[config.mk]
export PLATFORM = asap7
export DESIGN_NAME = txn_arbiter
export DESIGN_NICKNAME = d
export VERILOG_FILES = /design/src/rtl/arb_pkg.sv /design/src/rtl/rr_pick.sv /design/src/rtl/txn_arbiter.sv
export SDC_FILE = /design/constraint.sdc
export NUM_CORES = 1
export LEC_CHECK = 0
export BUFFER_PORTS_ARGS = -buffer_cell BUFx2_ASAP7_75t_R
export CORE_MARGIN = 3
export CORE_UTILIZATION = 50
export CORNER = WC
export DETAILED_ROUTE_END_ITERATION = 10
export PLACE_DENSITY_LB_ADDON = 0.08
export REMOVE_ABC_BUFFERS = 1
export SYNTH_ARGS = -nofsm -noshare
export SYNTH_HDL_FRONTEND = slang
export SYNTH_SLANG_ARGS = --single-unit
[constraint.sdc]
# times in ps, capacitances in fF
create_clock -name clk -period 480 [get_ports clk]
set_input_delay 96 -clock clk [delete_from_list [all_inputs] [get_ports clk]]
set_output_delay 96 -clock clk [all_outputs]
set_load 3 [all_outputs]
[src/rtl/arb_pkg.sv]
// Shared definitions for the transaction arbiter.
//   arb_state_e     : arbiter FSM states (idle search / locked transaction)
//   TXN_COUNT_WIDTH : width of the completed-transaction counter
//   wrap_inc        : modulo-n increment used for the round-robin pointer
package arb_pkg;

    typedef enum logic {
        ARB_IDLE = 1'b0,
        ARB_LOCK = 1'b1
    } arb_state_e;

    localparam int TXN_COUNT_WIDTH = 16;

    function automatic int unsigned wrap_inc(input int unsigned v, input int unsigned n);
        return ((v + 1) >= n) ? 0 : (v + 1);
    endfunction

endpackage

[src/rtl/rr_pick.sv]
// Combinational cyclic priority search.
// Returns the first set bit of req at or after ptr, wrapping past the top.
//   req   [NUM_REQ-1:0] : request mask
//   ptr   [PTR_W-1:0]   : index where the search starts
//   idx   [PTR_W-1:0]   : selected requester (0 when nothing found)
//   found               : at least one request bit is set
module rr_pick #(
    parameter int NUM_REQ = 4,
    parameter int PTR_W   = $clog2(NUM_REQ)
) (
    input  logic [NUM_REQ-1:0] req,
    input  logic [PTR_W-1:0]   ptr,
    output logic [PTR_W-1:0]   idx,
    output logic               found
);

    logic [PTR_W-1:0] cand;

    always_comb begin
        idx   = '0;
        found = 1'b0;
        cand  = '0;
        for (int k = 0; k < NUM_REQ; k++) begin
            cand = PTR_W'((int'(ptr) + k) % NUM_REQ);
            if (!found && req[cand]) begin
                found = 1'b1;
                idx   = cand;
            end
        end
    end

endmodule

[src/rtl/txn_arbiter.sv]
// Round-robin transaction arbiter: merges NUM_REQ beat streams onto one
// channel, locking the channel to one requester from grant until its last
// beat so transactions are never interleaved.
//   clk, rst_n             : clock, synchronous active-low reset
//   req_valid/req_last     : per-requester beat valid and final-beat flag
//   req_data               : requester i at [i*DATA_WIDTH +: DATA_WIDTH]
//   req_ready              : per-requester beat accept
//   out_valid/out_data/
//   out_last/out_ready     : registered shared output channel
//   grant_id               : requester owning (or last owning) the channel
//   busy                   : high while a transaction is locked
//   txn_count              : transactions completed downstream, wraps
module txn_arbiter
    import arb_pkg::*;
#(
    parameter int NUM_REQ    = 4,
    parameter int DATA_WIDTH = 32,
    parameter int ID_W       = $clog2(NUM_REQ)
) (
    input  logic                          clk,
    input  logic                          rst_n,
    input  logic [NUM_REQ-1:0]            req_valid,
    input  logic [NUM_REQ*DATA_WIDTH-1:0] req_data,
    input  logic [NUM_REQ-1:0]            req_last,
    output logic [NUM_REQ-1:0]            req_ready,
    output logic                          out_valid,
    output logic [DATA_WIDTH-1:0]         out_data,
    output logic                          out_last,
    input  logic                          out_ready,
    output logic [ID_W-1:0]               grant_id,
    output logic                          busy,
    output logic [TXN_COUNT_WIDTH-1:0]    txn_count
);

    arb_state_e                 state;
    logic [ID_W-1:0]            rr_ptr;
    logic [ID_W-1:0]            grant_q;
    logic [ID_W-1:0]            pick_idx;
    logic                       pick_found;
    logic                       out_free;
    logic                       accept;
    logic [DATA_WIDTH-1:0]      sel_data;
    logic                       sel_last;
    logic                       vld_p1;
    logic [DATA_WIDTH-1:0]      data_p1;
    logic                       last_p1;
    logic [TXN_COUNT_WIDTH-1:0] txn_cnt;

    rr_pick #(
        .NUM_REQ (NUM_REQ),
        .PTR_W   (ID_W)
    ) u_rr_pick (
        .req   (req_valid),
        .ptr   (rr_ptr),
        .idx   (pick_idx),
        .found (pick_found)
    );

    // The output register can take a beat when empty or draining this cycle,
    // which gives back-to-back beats without a bubble.
    assign out_free = !vld_p1 || out_ready;
    assign accept   = (state == ARB_LOCK) && req_valid[grant_q] && out_free;
    assign sel_data = req_data[int'(grant_q) * DATA_WIDTH +: DATA_WIDTH];
    assign sel_last = req_last[grant_q];

    always_comb begin
        req_ready = '0;
        if (state == ARB_LOCK) begin
            req_ready[grant_q] = out_free;
        end
    end

    // Arbitration FSM: grant is loaded in IDLE and held until the last beat
    // is accepted; a requester that stalls mid-transaction keeps the lock.
    always_ff @(posedge clk) begin
        if (!rst_n) begin
            state   <= ARB_IDLE;
            rr_ptr  <= '0;
            grant_q <= '0;
        end else begin
            case (state)
                ARB_IDLE: begin
                    if (pick_found) begin
                        grant_q <= pick_idx;
                        state   <= ARB_LOCK;
                    end
                end
                ARB_LOCK: begin
                    if (accept && sel_last) begin
                        rr_ptr <= ID_W'(wrap_inc(32'(grant_q), NUM_REQ));
                        state  <= ARB_IDLE;
                    end
                end
                default: state <= ARB_IDLE;
            endcase
        end
    end

    // ---- stage p1: output register ----
    // Reset clears the payload too, so a transaction cut by reset leaves
    // nothing behind on the channel.
    always_ff @(posedge clk) begin
        if (!rst_n) begin
            vld_p1  <= 1'b0;
            data_p1 <= '0;
            last_p1 <= 1'b0;
            txn_cnt <= '0;
        end else begin
            if (accept) begin
                vld_p1  <= 1'b1;
                data_p1 <= sel_data;
                last_p1 <= sel_last;
            end else if (out_ready) begin
                vld_p1  <= 1'b0;
            end
            if (vld_p1 && out_ready && last_p1) begin
                txn_cnt <= txn_cnt + TXN_COUNT_WIDTH'(1);
            end
        end
    end

    assign out_valid = vld_p1;
    assign out_data  = data_p1;
    assign out_last  = last_p1;
    assign grant_id  = grant_q;
    assign busy      = (state == ARB_LOCK);
    assign txn_count = txn_cnt;

endmodule

### Yosys cells after proc, flatten, opt, wreduce, memory -nomap -nowiden

Index checks and enable logic that the tools add are counted.

| cells by class | value |
|---|---|
| reduce and logical (&&, ||, !) cells | 17 |
| $lt $le $gt $ge | 7 |
| muxes and demuxes | 29 |
| shift operators | 1 |
| add/sub/neg operators | 5 |
| bitwise operators | 2 |

Operator list:

| kind | number |
|---|---|
| 128-bit by 8-bit indexed part select with 32-bit output | 1 |
| 16-bit by 1-bit adder with 16-bit output (second input constant) | 1 |
| 2-bit by 3-bit < comparator with 1-bit output (second input constant) | 5 |
| 1-bit 2-to-1 mux | 15 |
| 1-bit binary-select mux with 2-bit select | 6 |
| 2-bit 2-to-1 mux | 5 |
| 1-bit logical AND | 9 |
| 2-bit adder (second input constant) | 2 |
| 4-bit bitwise AND | 1 |
| 1-bit zero test | 4 |
| 4-bit 2-to-1 mux | 1 |
| 2-bit AND reduction | 2 |
| 2-bit by 1-bit adder with 3-bit output (second input constant) | 1 |
| 3-bit greater-or-equal comparator (second input constant) | 1 |
| 2-bit by 1-bit adder with 2-bit output (second input constant) | 1 |
| 1-bit demux with 2-bit select | 1 |
| 2-bit by 1-bit greater-or-equal comparator with 1-bit output (second input constant) | 1 |
| 1-bit one-hot mux with 2 select lines | 1 |
| 2-bit nonzero test | 1 |
| 1-bit logical OR | 1 |
| 1-bit NOT | 1 |

| storage, ports and cells | value |
|---|---|
| word-level logic and storage cells | 68 |
| output and inout port bits | 57 |
| input port bits | 139 |
| bits in registers | 55 |

### Longest topological paths before layout

Gate-level depths: netlist of run 1.

| depth | value |
|---|---|
| depth after elaboration | 14 |
| mapped depth | 9 |
| depth with buffers taken out | 5 |

### Cells and area by module

A second synthesis of run 1 with hierarchy kept.

| second synthesis, totals | value |
|---|---|
| cell total of the unflattened synthesis | 540 |
| area total of the unflattened synthesis | 58.189 um2 |

By module, submodules not included:

| module | area each (um2) | cells an instance | instances | seq. area each (um2) |
|---|---|---|---|---|
| txn_arbiter | 56.993 | 527 | 1 | 16.038 |
| rr_pick | 1.196 | 13 | 1 | 0.000 |

### Worst setup path before layout of run 1

No wires, ideal clock.

| timing | value |
|---|---|
| path type | register -> register |
| from | register grant_q[0], in the netlist grant_id[0] |
| to | register data_p1[10], in the netlist out_data[10] |
| period minus slack after synthesis | 448.1 ps |
| setup time | 27.6 ps |
| arrival | 420.6 ps |
| cell stages (with the launch flop) | 10 |
| setup slack | 31.9 ps |
| data required time | 452.4 ps |
| path buffers | 4 |
| cells stage by stage | DFFHQNx1 BUFx3 NAND2x1 OA211x2 OR4x1 BUFx6f INVx2 BUFx2 OA211x2 BUFx2 |

| between the ends | value |
|---|---|
| longest elaborated chain between the ends | 4 |
| elaborated cells on any way between the ends | 5 |
| classes of those cells | shift (1); mux (2); reduce/logical (2) |

RTL lines:

| element | line | text |
|---|---|---|
| from (decl) | txn_arbiter.sv:37 | `logic [ID_W-1:0] grant_q;` |
| from (signal assigned) | txn_arbiter.sv:84 | `grant_q <= pick_idx;` |
| parallel branches: the longest is 4 deep, another holds 128-bit by 8-bit indexed part select with 32-bit output | - |  |
| to (signal assigned) | txn_arbiter.sv:111 | `data_p1 <= sel_data;` |
| to (decl) | txn_arbiter.sv:45 | `logic [DATA_WIDTH-1:0] data_p1;` |

Several ways; the timed one is not identified. The select of a mux whose other input is x is not followed.
A chain may end at the register's enable or synchronous reset.

### Worst setup path in the final report of run 1

| timing | value |
|---|---|
| from | register grant_q[0], in the netlist grant_id[0] |
| to | register rr_ptr[0] |

| between the ends | value |
|---|---|
| longest elaborated chain between the ends | 6 |
| elaborated cells on any way between the ends | 11 |
| classes of those cells | add/sub (1); order compare (1); mux (5); reduce/logical (4) |

RTL lines:

| element | line | text |
|---|---|---|
| parallel branches: the longest is 6 deep, another holds 2-bit by 1-bit adder with 3-bit output | - |  |
| to (signal assigned) | txn_arbiter.sv:90 | `rr_ptr <= ID_W'(wrap_inc(32'(grant_q), NUM_REQ));` |
| to (decl) | txn_arbiter.sv:36 | `logic [ID_W-1:0] rr_ptr;` |

Several ways; the timed one is not identified. The select of a mux whose other input is x is not followed.

==> metrics.csv, run 1 <==
metric,value,unit
pre_cts_slack,19.6,ps
final_critical_path_setup_slack,5.94,ps
grt_max_degree,56,
post_drt_wl_per_cell,2.17,um
cpPeakStageDelay,136,ps
worst_slew_pin_slew,267,ps
row_count,39,
vdd.ir_drop.worst,0.00281,V
clock_tree_from_tritoncts,done,
cts-buffers-inserted,5,
clkLatencyLatePin,86,ps
synth.ff_latch_count,55,
post_route_cells_drive_above_1_share,53.3,%
timing.max_cap.violations,0,
hold_class,primary input to flop,
arrival,562,ps
worst_setup_path_start_kind,flop,
htreeDepth,2,
wl_m2,469,um
postPlaceCellArea,70.7,um^2
clock-sinks,55,
synth_sequential_area_ratio,27.4,%
clock-skew-final,5.36,ps
die_height,16.8,um
place.port_buffers,195,
yosys_warnings,1,
post_route_core_utilization,63.8,%
syn-cell-area,58.4,um^2
m3_length,627,um
setup.worst_path.class,flop to flop,
dp_cell_count,787,
first_global_vias,4818,
final.period_utilization,98.8,%
design_power_total,0.307,mW
clock_path_buffers,2,
ys_top_cells_by_area,"DFFHQNx1_ASAP7_75t_R, OA211x2_ASAP7_75t_R, AO21x1_ASAP7_75t_R",
grt_overflow_total,0,
drt_iter0_markers,97,
io-pin-count,196,
timing.final.setup_violations,0,
start_util,51.6,%
drt_pass1_iterations,4,
yosysTopAreaCell,DFFHQNx1_ASAP7_75t_R,
critical_path.max_fanout,31,
avgSynthCellArea,0.102,um^2
hold_slack,54.1,ps
antenna_diode_instance_count,0,
clk_pin_slew_worst_paths,44,ps
dr_total_vias,4979,
m4_length,365,um
syn2layout_area_growth,23.6,%
critical_path.top_delay_family,flip-flops,
critPathRequiredTime,568,ps
pwr_density_cell,4250,nW/um^2
chipWidth,16.8,um
synth_top_area_share,27.4,%
period_needed,474,ps
timing.critical_path.buf_inv,2,
finalWeightedCongestion,0.548,
avgViaCountPerCell,6.24,
rsz0062_at_grt,true,
grt.total_usage,7.12,%
place_hpwl,1440,um
layout.cell_area.non_filler,72.2,um^2
critical_path.most_common_cell,OA211x2_ASAP7_75t_R,
synth_cells,571,
maxSlewViolCount,0,
timing.slew.headroom,16.7,%
hold_viol,0,
ctsRootBufferMaster,BUFx4_ASAP7_75t_R,
status,finished clean,
ant_nets,0,
detail_route.drc_violations,0,
fin_tns_setup,0,ps
power.leakage,920,nW
non_filler_instance_count_after_layout,798,
cp_cell_sequence,"BUFx4f, OA211x2, OR4x1, BUFx10, OR3x1, OA211x2",
totalWireLength,1730,um
max_freq,2110,MHz
post_synth_num_cell_types,24,
crit_path_top_delay_cell,DFFHQNx3_ASAP7_75t_R,
grt_pass1_wl,2530,um
floorplan.die_area,283,um^2
core-area,113,um^2
fin_nets,858,
kind_of_end_point_of_the_critical_path,flop,
## cell usage after synthesis
| library cell | number |
|---|---|
| OR5x1_ASAP7_75t_R | 2 |
| INVx3_ASAP7_75t_R | 1 |
| BUFx3_ASAP7_75t_R | 18 |
| NAND2x1_ASAP7_75t_R | 43 |
| AND3x1_ASAP7_75t_R | 13 |
| INVx2_ASAP7_75t_R | 1 |
| NOR2x1_ASAP7_75t_R | 4 |
| BUFx6f_ASAP7_75t_R | 4 |
| AO221x1_ASAP7_75t_R | 3 |
| INVx1_ASAP7_75t_R | 124 |
| AOI21x1_ASAP7_75t_R | 2 |
| OA211x2_ASAP7_75t_R | 70 |
| BUFx2_ASAP7_75t_R | 50 |
| OA222x2_ASAP7_75t_R | 1 |
| DFFHQNx1_ASAP7_75t_R | 55 |
| AND2x2_ASAP7_75t_R | 41 |
| OR2x2_ASAP7_75t_R | 34 |
| XOR2x2_ASAP7_75t_R | 1 |
| OR4x1_ASAP7_75t_R | 9 |
| AO21x1_ASAP7_75t_R | 68 |
| XNOR2x2_ASAP7_75t_R | 5 |
| OAI21x1_ASAP7_75t_R | 5 |
| OR3x1_ASAP7_75t_R | 11 |
| OA21x2_ASAP7_75t_R | 6 |
## power by group
part           leakage (nW)  switching, mW  internal, mW  total, mW
Combinational           758         0.0564        0.0675      0.125
Sequential              147        0.00401         0.120      0.125
Clock                  14.4         0.0326        0.0248     0.0574
Total                   920         0.0930         0.213      0.307
## final cells by class
cell class                      count  area (um^2)
Sequential cell                    55         16.1
Timing Repair Buffer              213         16.4
Multi-Input combinational cell    318         31.0
Fill cell                         725         41.0
Clock buffer                        8        0.860
Tap cell                           78         2.27
Inverter                          126         5.58
## registers in the layout, summed over array words and instances (netlist names)
| register | count |
|---|---|
| rr_ptr | 2 |
| busy | 1 |
| out_valid | 1 |
| out_last | 1 |
| grant_id | 2 |
| txn_count | 16 |
| out_data | 32 |
## worst reg2reg max path, delay by kind of cell, from the launching register on
family / cells / stage delay [ps]
AO/OA/AOI/OAI: 2 / 105
buffers and inverters: 2 / 108
flip-flops: 1 / 136
AND/OR/NAND/NOR: 2 / 128
## cell usage in the layout (no fill, tap or decap)
cell	instances
AND2x2_ASAP7_75t_R	41
AND3x1_ASAP7_75t_R	13
AO21x1_ASAP7_75t_R	68
AO221x1_ASAP7_75t_R	3
AOI21x1_ASAP7_75t_R	2
BUFx10_ASAP7_75t_R	2
BUFx12f_ASAP7_75t_R	1
BUFx2_ASAP7_75t_R	203
BUFx3_ASAP7_75t_R	2
BUFx4_ASAP7_75t_R	6
BUFx4f_ASAP7_75t_R	2
BUFx6f_ASAP7_75t_R	5
DFFHQNx1_ASAP7_75t_R	53
DFFHQNx2_ASAP7_75t_R	1
DFFHQNx3_ASAP7_75t_R	1
INVx1_ASAP7_75t_R	123
INVx2_ASAP7_75t_R	1
INVx3_ASAP7_75t_R	2
NAND2x1_ASAP7_75t_R	43
NOR2x1_ASAP7_75t_R	4
OA211x2_ASAP7_75t_R	70
OA21x2_ASAP7_75t_R	6
OA222x2_ASAP7_75t_R	1
OAI21x1_ASAP7_75t_R	5
OR2x2_ASAP7_75t_R	34
OR3x1_ASAP7_75t_R	11
OR4x1_ASAP7_75t_R	9
OR5x1_ASAP7_75t_R	2
XNOR2x2_ASAP7_75t_R	5
XOR2x2_ASAP7_75t_R	1
## layer usage
layer / vias up / track usage, %
M1: 2092 / -
M2: 2414 / 10.9
M3: 328 / 11.0
M4: 141 / 7.63
M5: 2 / 6.73
M6: 2 / 0
M7: - / 0
## worst paths after layout
path                startpoint           end  slack (ps)  depth (start not counted)
setup / recovery   grant_id[0]     rr_ptr[0]           6                          6
hold / removal    req_valid[1]   grant_id[1]          54                          3
setup reg to reg   grant_id[0]     rr_ptr[0]           6                          6
hold reg to reg   txn_count[6]  txn_count[6]         105                          2
## cell families (layout without fill, tap and decap cells)
kind of cell	count (synthesis)	after routing	synth area share, %
buffers and inverters	198	347	19.4
XOR/XNOR	6	6	1.65
flip-flops	55	55	27.4
AND/OR/NAND/NOR	157	157	23.8
AO/OA/AOI/OAI	155	155	27.6
## what timing repair did
| item | 4_1_cts | 5_1_grt |
|---|---|---|
| setup buffers | 1 | 1 |
| endpoints found under the setup margin | 5 | 4 |
| pin swaps | 0 | 0 |
| hold buffers | 0 | 0 |
| gates cloned | 0 | 1 |
| resized for setup | 10 | 3 |
No activity file was read; power rests on OpenSTA's default activity.
==> run 2, diff against run 1 <==
--- a/config.mk
+++ b/config.mk
@@ -5,6 +5,7 @@
 export SDC_FILE = /design/constraint.sdc
 export NUM_CORES = 1
 export LEC_CHECK = 0
+export ABC_AREA = 1
 export BUFFER_PORTS_ARGS = -buffer_cell BUFx2_ASAP7_75t_R
 export CORE_MARGIN = 3
 export CORE_UTILIZATION = 50
==> constraint.sdc (replaced) <==
# times in ps, capacitances in fF
create_clock -name clk -period 470 [get_ports clk]
set_input_delay 94 -clock clk [delete_from_list [all_inputs] [get_ports clk]]
set_output_delay 94 -clock clk [all_outputs]
set_load 3 [all_outputs]
==> metrics.csv, run 2 <==
metric,value,unit
status,finished with violations,
violations,setup timing,
fillerInstances,693,
synth_sequential_area_ratio,27.4,%
m3_length,669,um
chipWidth,16.8,um
mostFrequentLayoutCell,BUFx2_ASAP7_75t_R,
dr_total_vias,4958,
pwr-share-comb,47.8,%
power.switching_fraction,36.7,%
floorplan.die_area,283,um^2
syn-cell-area,58.6,um^2
clock-sinks,55,
final_critical_path_setup_slack,-4.21,ps
kind_of_end_point_of_the_critical_path,primary output,
maxSlewViolCount,0,
clock_path_buffers,2,
fin_nets,824,
antenna_diode_instance_count,0,
rsz0062_at_grt,true,
wl_m2,550,um
pre_cts_slack,19.0,ps
clk_pin_slew_worst_paths,41,ps
hold_end,txn_count[0],
first_global_vias,4934,
timing.max_cap.violations,0,
yosys.cell_count.top_type,NOR2x1_ASAP7_75t_R,
timing.final.setup_violations,1,
post_route_cells_drive_above_1_share,42.1,%
m4_length,331,um
power.leakage,879,nW
power_frac_clock,15.6,%
synth-async-reset-ratio,0,%
grt.total_usage,7.43,%
hold_path_startpoint,out_ready,
hold_slack,62.3,ps
start_util,51.5,%
drt_iter0_markers,115,
critical_path.max_fanout,9,
ant_nets,0,
post_drt_wl_per_cell,2.36,um
combined_flip_flop_and_latch_cell_area,16.0,um^2
ys_top_cells_by_area,"DFFHQNx1_ASAP7_75t_R, NOR2x1_ASAP7_75t_R, AO22x1_ASAP7_75t_R",
clkLatencyLatePin,86,ps
drt_pass1_iterations,3,
core-area,114,um^2
most-common-layout-cells,"BUFx2_ASAP7_75t_R, NOR2x1_ASAP7_75t_R, INVx1_ASAP7_75t_R",
switching_power,0.136,mW
critPathRequiredTime,376,ps
synth.ff_latch_count,55,
syn2layout_area_growth,26.0,%
yosysTopAreaCell,DFFHQNx1_ASAP7_75t_R,
htreeDepth,2,
avgSynthCellArea,0.117,um^2
ctsRootBufferMaster,BUFx4_ASAP7_75t_R,
yosys_warnings,1,
cts-buffers-inserted,5,
place_hpwl,1550,um
flip_flop_count_of_the_largest_register_all_copies_and_words_added,32,
clock_tree_from_tritoncts,done,
detail_route.drc_violations,0,
post_synth_num_cell_types,31,
totalWireLength,1800,um
vdd.ir_drop.worst,0.00269,V
multiInputGateArea,36.3,um^2
pwr_density_cell,5020,nW/um^2
synth_top_area_share,27.4,%
avgViaCountPerCell,6.49,
power.sequential.fraction,36.5,%
max_freq,2110,MHz
reg2reg_depth,7,
worst_setup_path_start_kind,flop,
netlist_top_cells_count,"NOR2x1_ASAP7_75t_R, INVx1_ASAP7_75t_R, DFFHQNx1_ASAP7_75t_R",
grt_pass1_wl,2630,um
timing.slew.headroom,18.1,%
io-pin-count,196,
rr_endpoint,out_data[17],
p_int,0.234,mW
setup.worst_path.class,flop to primary output,
arrival,380,ps
finalWeightedCongestion,0.562,
worst_slew_pin_slew,262,ps
setup.reg_to_reg.worst_slack,25,ps
worstReg2RegStart,grant_id[1],
synth_cells,500,
period_needed,474,ps
clock-skew-final,6.35,ps
row_count,39,
hold_class,primary input to flop,
grt_max_degree,42,
worst_hold_path.num_cells,3,
place.port_buffers,195,
dominant_synthesized_flop_cell,DFFHQNx1_ASAP7_75t_R,
grt_overflow_total,0,
hold_viol,0,
die_height,16.8,um
number_of_hold_repair_buffers_added_at_the_cts_stage,0,
final.period_utilization,101,%
run 2: cell count changes after synthesis, moves of 27 or more:
| cell | before | now |
|---|---|---|
| OA21x2_ASAP7_75t_R | 6 | 33 |
| AOI21x1_ASAP7_75t_R | 2 | 42 |
| AO22x1_ASAP7_75t_R | 0 | 54 |
| BUFx2_ASAP7_75t_R | 50 | 15 |
| OR2x2_ASAP7_75t_R | 34 | 2 |
| NOR2x1_ASAP7_75t_R | 4 | 88 |
| OA211x2_ASAP7_75t_R | 70 | 0 |
| AO21x1_ASAP7_75t_R | 68 | 21 |
| INVx1_ASAP7_75t_R | 124 | 62 |
run 2: kinds of logic after synthesis:
kind of cell              count (synthesis)  share of synthesized area [%]
xor gates and xnor gates                  2                          0.547
DFF                                      55                           27.4
and+or+nand+nor                         172                           26.7
AOI/OAI and AO/OA                       174                           34.5
buffers and inverters                    97                           10.8
run 2: how the worst max path moves through the flow:
stage | to | cells after the start | start
after floorplan | out_data[11] | 7 | grant_id[1]
after global placement | out_data[1] | 7 | grant_id[0]
after detailed placement | out_data[20] | 7 | grant_id[0]
after CTS | req_ready[1] | 5 | grant_id[1]
after global routing | req_ready[1] | 5 | grant_id[1]
final | req_ready[1] | 5 | grant_id[1]
run 2: timing repair:
item                                    CTS  global route
pin swaps                                 0             1
setup buffers                             1             0
endpoints found under the setup margin    2             2
resized for setup                         0             4
run 2: per-stage QoR:
stage	area (um^2)	power, mW	TNS, ps	std cells	util [%]
2_1_floorplan	55.4	0.272	-11241	471	-
3_3_place_gp	72.8	0.316	0	755	64.0
3_5_place_dp	72.8	0.318	0	755	64.0
4_1_cts	73.7	0.374	-5.49	764	64.8
5_1_grt	73.9	0.386	-20.9	764	64.9
6_report	73.9	0.371	-4.21	764	64.9
run 2: final cells by class:
type / instances / share of cell area, %
clock buffer: 8 / 1.16
inverter: 68 / 4.24
multi-input combinational: 348 / 49.1
sequential: 55 / 21.7
tap: 78 / 3.08
timing repair buffer: 207 / 20.7
run 2: power by group through the flow:
stage | clock [mW] | sequential [mW] | combinational (mW)
after global routing | 0.0618 | 0.136 | 0.188
after global placement | 0 | 0.141 | 0.176
after CTS | 0.0593 | 0.136 | 0.179
after floorplan | 0 | 0.142 | 0.129
after detailed placement | 0 | 0.141 | 0.178
final | 0.0580 | 0.135 | 0.177
run 2: critical path, cell delays in order, from the launching register on:
cell and delay [ps]:
DFFHQNx1_ASAP7_75t_R 82, BUFx3_ASAP7_75t_R 49, INVx4_ASAP7_75t_R 24, NOR2x1_ASAP7_75t_R 46
AND2x2_ASAP7_75t_R 53, BUFx2_ASAP7_75t_R 38
run 2: layer usage:
layer,track usage (%),up-vias
M2,12.8,2463
M1,-,2021
M7,0,-
M4,6.54,136
M6,0,0
M3,12.1,336
M5,5.92,2
==> run 3, diff against run 2 <==
--- a/config.mk
+++ b/config.mk
@@ -11,6 +11,7 @@
 export CORE_UTILIZATION = 50
 export CORNER = WC
 export DETAILED_ROUTE_END_ITERATION = 10
+export MAX_ROUTING_LAYER = M5
 export PLACE_DENSITY_LB_ADDON = 0.08
 export REMOVE_ABC_BUFFERS = 1
 export SYNTH_ARGS = -nofsm -noshare
==> metrics.csv, run 3 (synthesized netlist as in run 2, its figures left out) <==
metric,value,unit
die_height,16.8,um
clkLatencyLatePin,88,ps
kind_of_end_point_of_the_critical_path,primary output,
worst_slew_pin_slew,277,ps
mostFrequentLayoutCell,BUFx2_ASAP7_75t_R,
timing.slew.headroom,13.4,%
hold_class,primary input to flop,
max_freq,2210,MHz
vdd.ir_drop.worst,0.00315,V
pwr_density_cell,5170,nW/um^2
htreeDepth,2,
timing.max_cap.violations,0,
clk_pin_slew_worst_paths,45,ps
power.leakage,887,nW
clock_tree_from_tritoncts,done,
finalWeightedCongestion,0.593,
place_hpwl,1540,um
first_global_vias,4744,
drt_iter0_markers,77,
row_count,39,
syn2layout_area_growth,26.9,%
floorplan.die_area,283,um^2
grt_pass1_wl,2610,um
drt_pass1_iterations,4,
grt.total_usage,9.51,%
grtUsagem3,12.2,%
critPathRequiredTime,376,ps
arrival,358,ps
layout.cell_area.non_filler,74.4,um^2
fin_nets,828,
post_drt_wl_per_cell,2.32,um
ant_nets,0,
chipWidth,16.8,um
hold_slack,62.0,ps
most-common-layout-cells,"BUFx2_ASAP7_75t_R, NOR2x1_ASAP7_75t_R, INVx1_ASAP7_75t_R",
dr_total_vias,4873,
grt_busiest_layer,M2,
global_route.usage.m4,5.75,%
start_util,51.5,%
post_route_core_utilization,65.4,%
core-area,114,um^2
timing.final.setup_violations,0,
flip_flop_count_of_the_largest_register_all_copies_and_words_added,32,
combined_flip_flop_and_latch_cell_area,16.0,um^2
clock-sinks,55,
postPlaceCellArea,72.8,um^2
setup.worst_path.class,flop to primary output,
final.period_utilization,96.3,%
avgViaCountPerCell,6.35,
grt_overflow_total,0,
multiInputGateArea,36.3,um^2
antenna_diode_instance_count,0,
status,finished clean,
clock_path_buffers,2,
grt_max_degree,42,
ctsRootBufferMaster,BUFx4_ASAP7_75t_R,
place.port_buffers,195,
totalWireLength,1780,um
post_route_cells_drive_above_1_share,42.6,%
clock-skew-final,7.67,ps
fillerInstances,664,
io-pin-count,196,
critical_path.max_fanout,9,
hold_viol,0,
detail_route.drc_violations,0,
grt_util_m2,13.6,%
worst_setup_path_start_kind,flop,
rsz0062_at_grt,false,
cts-buffers-inserted,5,
maxSlewViolCount,0,
number_of_hold_repair_buffers_added_at_the_cts_stage,0,
period_needed,452,ps
==> run 3: final timing paths <==
check	from	to	slack (ps)	cells after the start
min	out_ready	txn_count[0]	62	3
min reg2reg	txn_count[12]	txn_count[12]	85	1
max	grant_id[0]	req_ready[0]	18	4
max reg2reg	rr_ptr[0]	grant_id[0]	36	9
==> run 3: metrics by stage <==
step	instances	setup slack, ps	TNS, ps	total power, mW
after detailed placement	755	20.1	0	0.318
after floorplan	471	-397	-11241	0.272
final	768	17.6	0	0.384
after global placement	755	32.5	0	0.316
after global routing	768	1.55	0	0.399
after CTS	765	-6.08	-7.22	0.386
==> run 3: what timing repair did <==
| item | 4_1_cts | 5_1_grt |
|---|---|---|
| gates cloned | 0 | 0 |
| endpoints found under the setup margin | 2 | 4 |
| setup buffers | 2 | 3 |
| pin swaps | 0 | 1 |
| resized for setup | 1 | 1 |
==> run 3: metal layers <==
metal	vias up	wire length (um)
M7	-	0
M6	0	0
M5	0	228
M4	130	295
M3	310	673
M2	2404	581
M1	2029	-
==> run 3: critical path: stages (launching register included) <==
cell                  delay, ps
DFFHQNx1_ASAP7_75t_R        108
BUFx3_ASAP7_75t_R            42
AND2x2_ASAP7_75t_R           44
AND2x2_ASAP7_75t_R           41
BUFx2_ASAP7_75t_R            37
==> run 3: final cells by class <==
cell class	count	area share, %
Timing Repair Buffer	211	20.9
Sequential cell	55	21.6
Tap cell	78	3.06
Multi-Input combinational cell	348	48.8
Inverter	68	4.22
Clock buffer	8	1.51
==> run 3: report_power, final <==
| group | leakage [nW] | switching (mW) | internal (mW) | total, mW |
|---|---|---|---|---|
| Combinational | 721 | 0.0975 | 0.0802 | 0.178 |
| Clock | 21.0 | 0.0344 | 0.0361 | 0.0704 |
| Sequential | 145 | 0.00563 | 0.130 | 0.135 |
| Total | 887 | 0.137 | 0.246 | 0.384 |
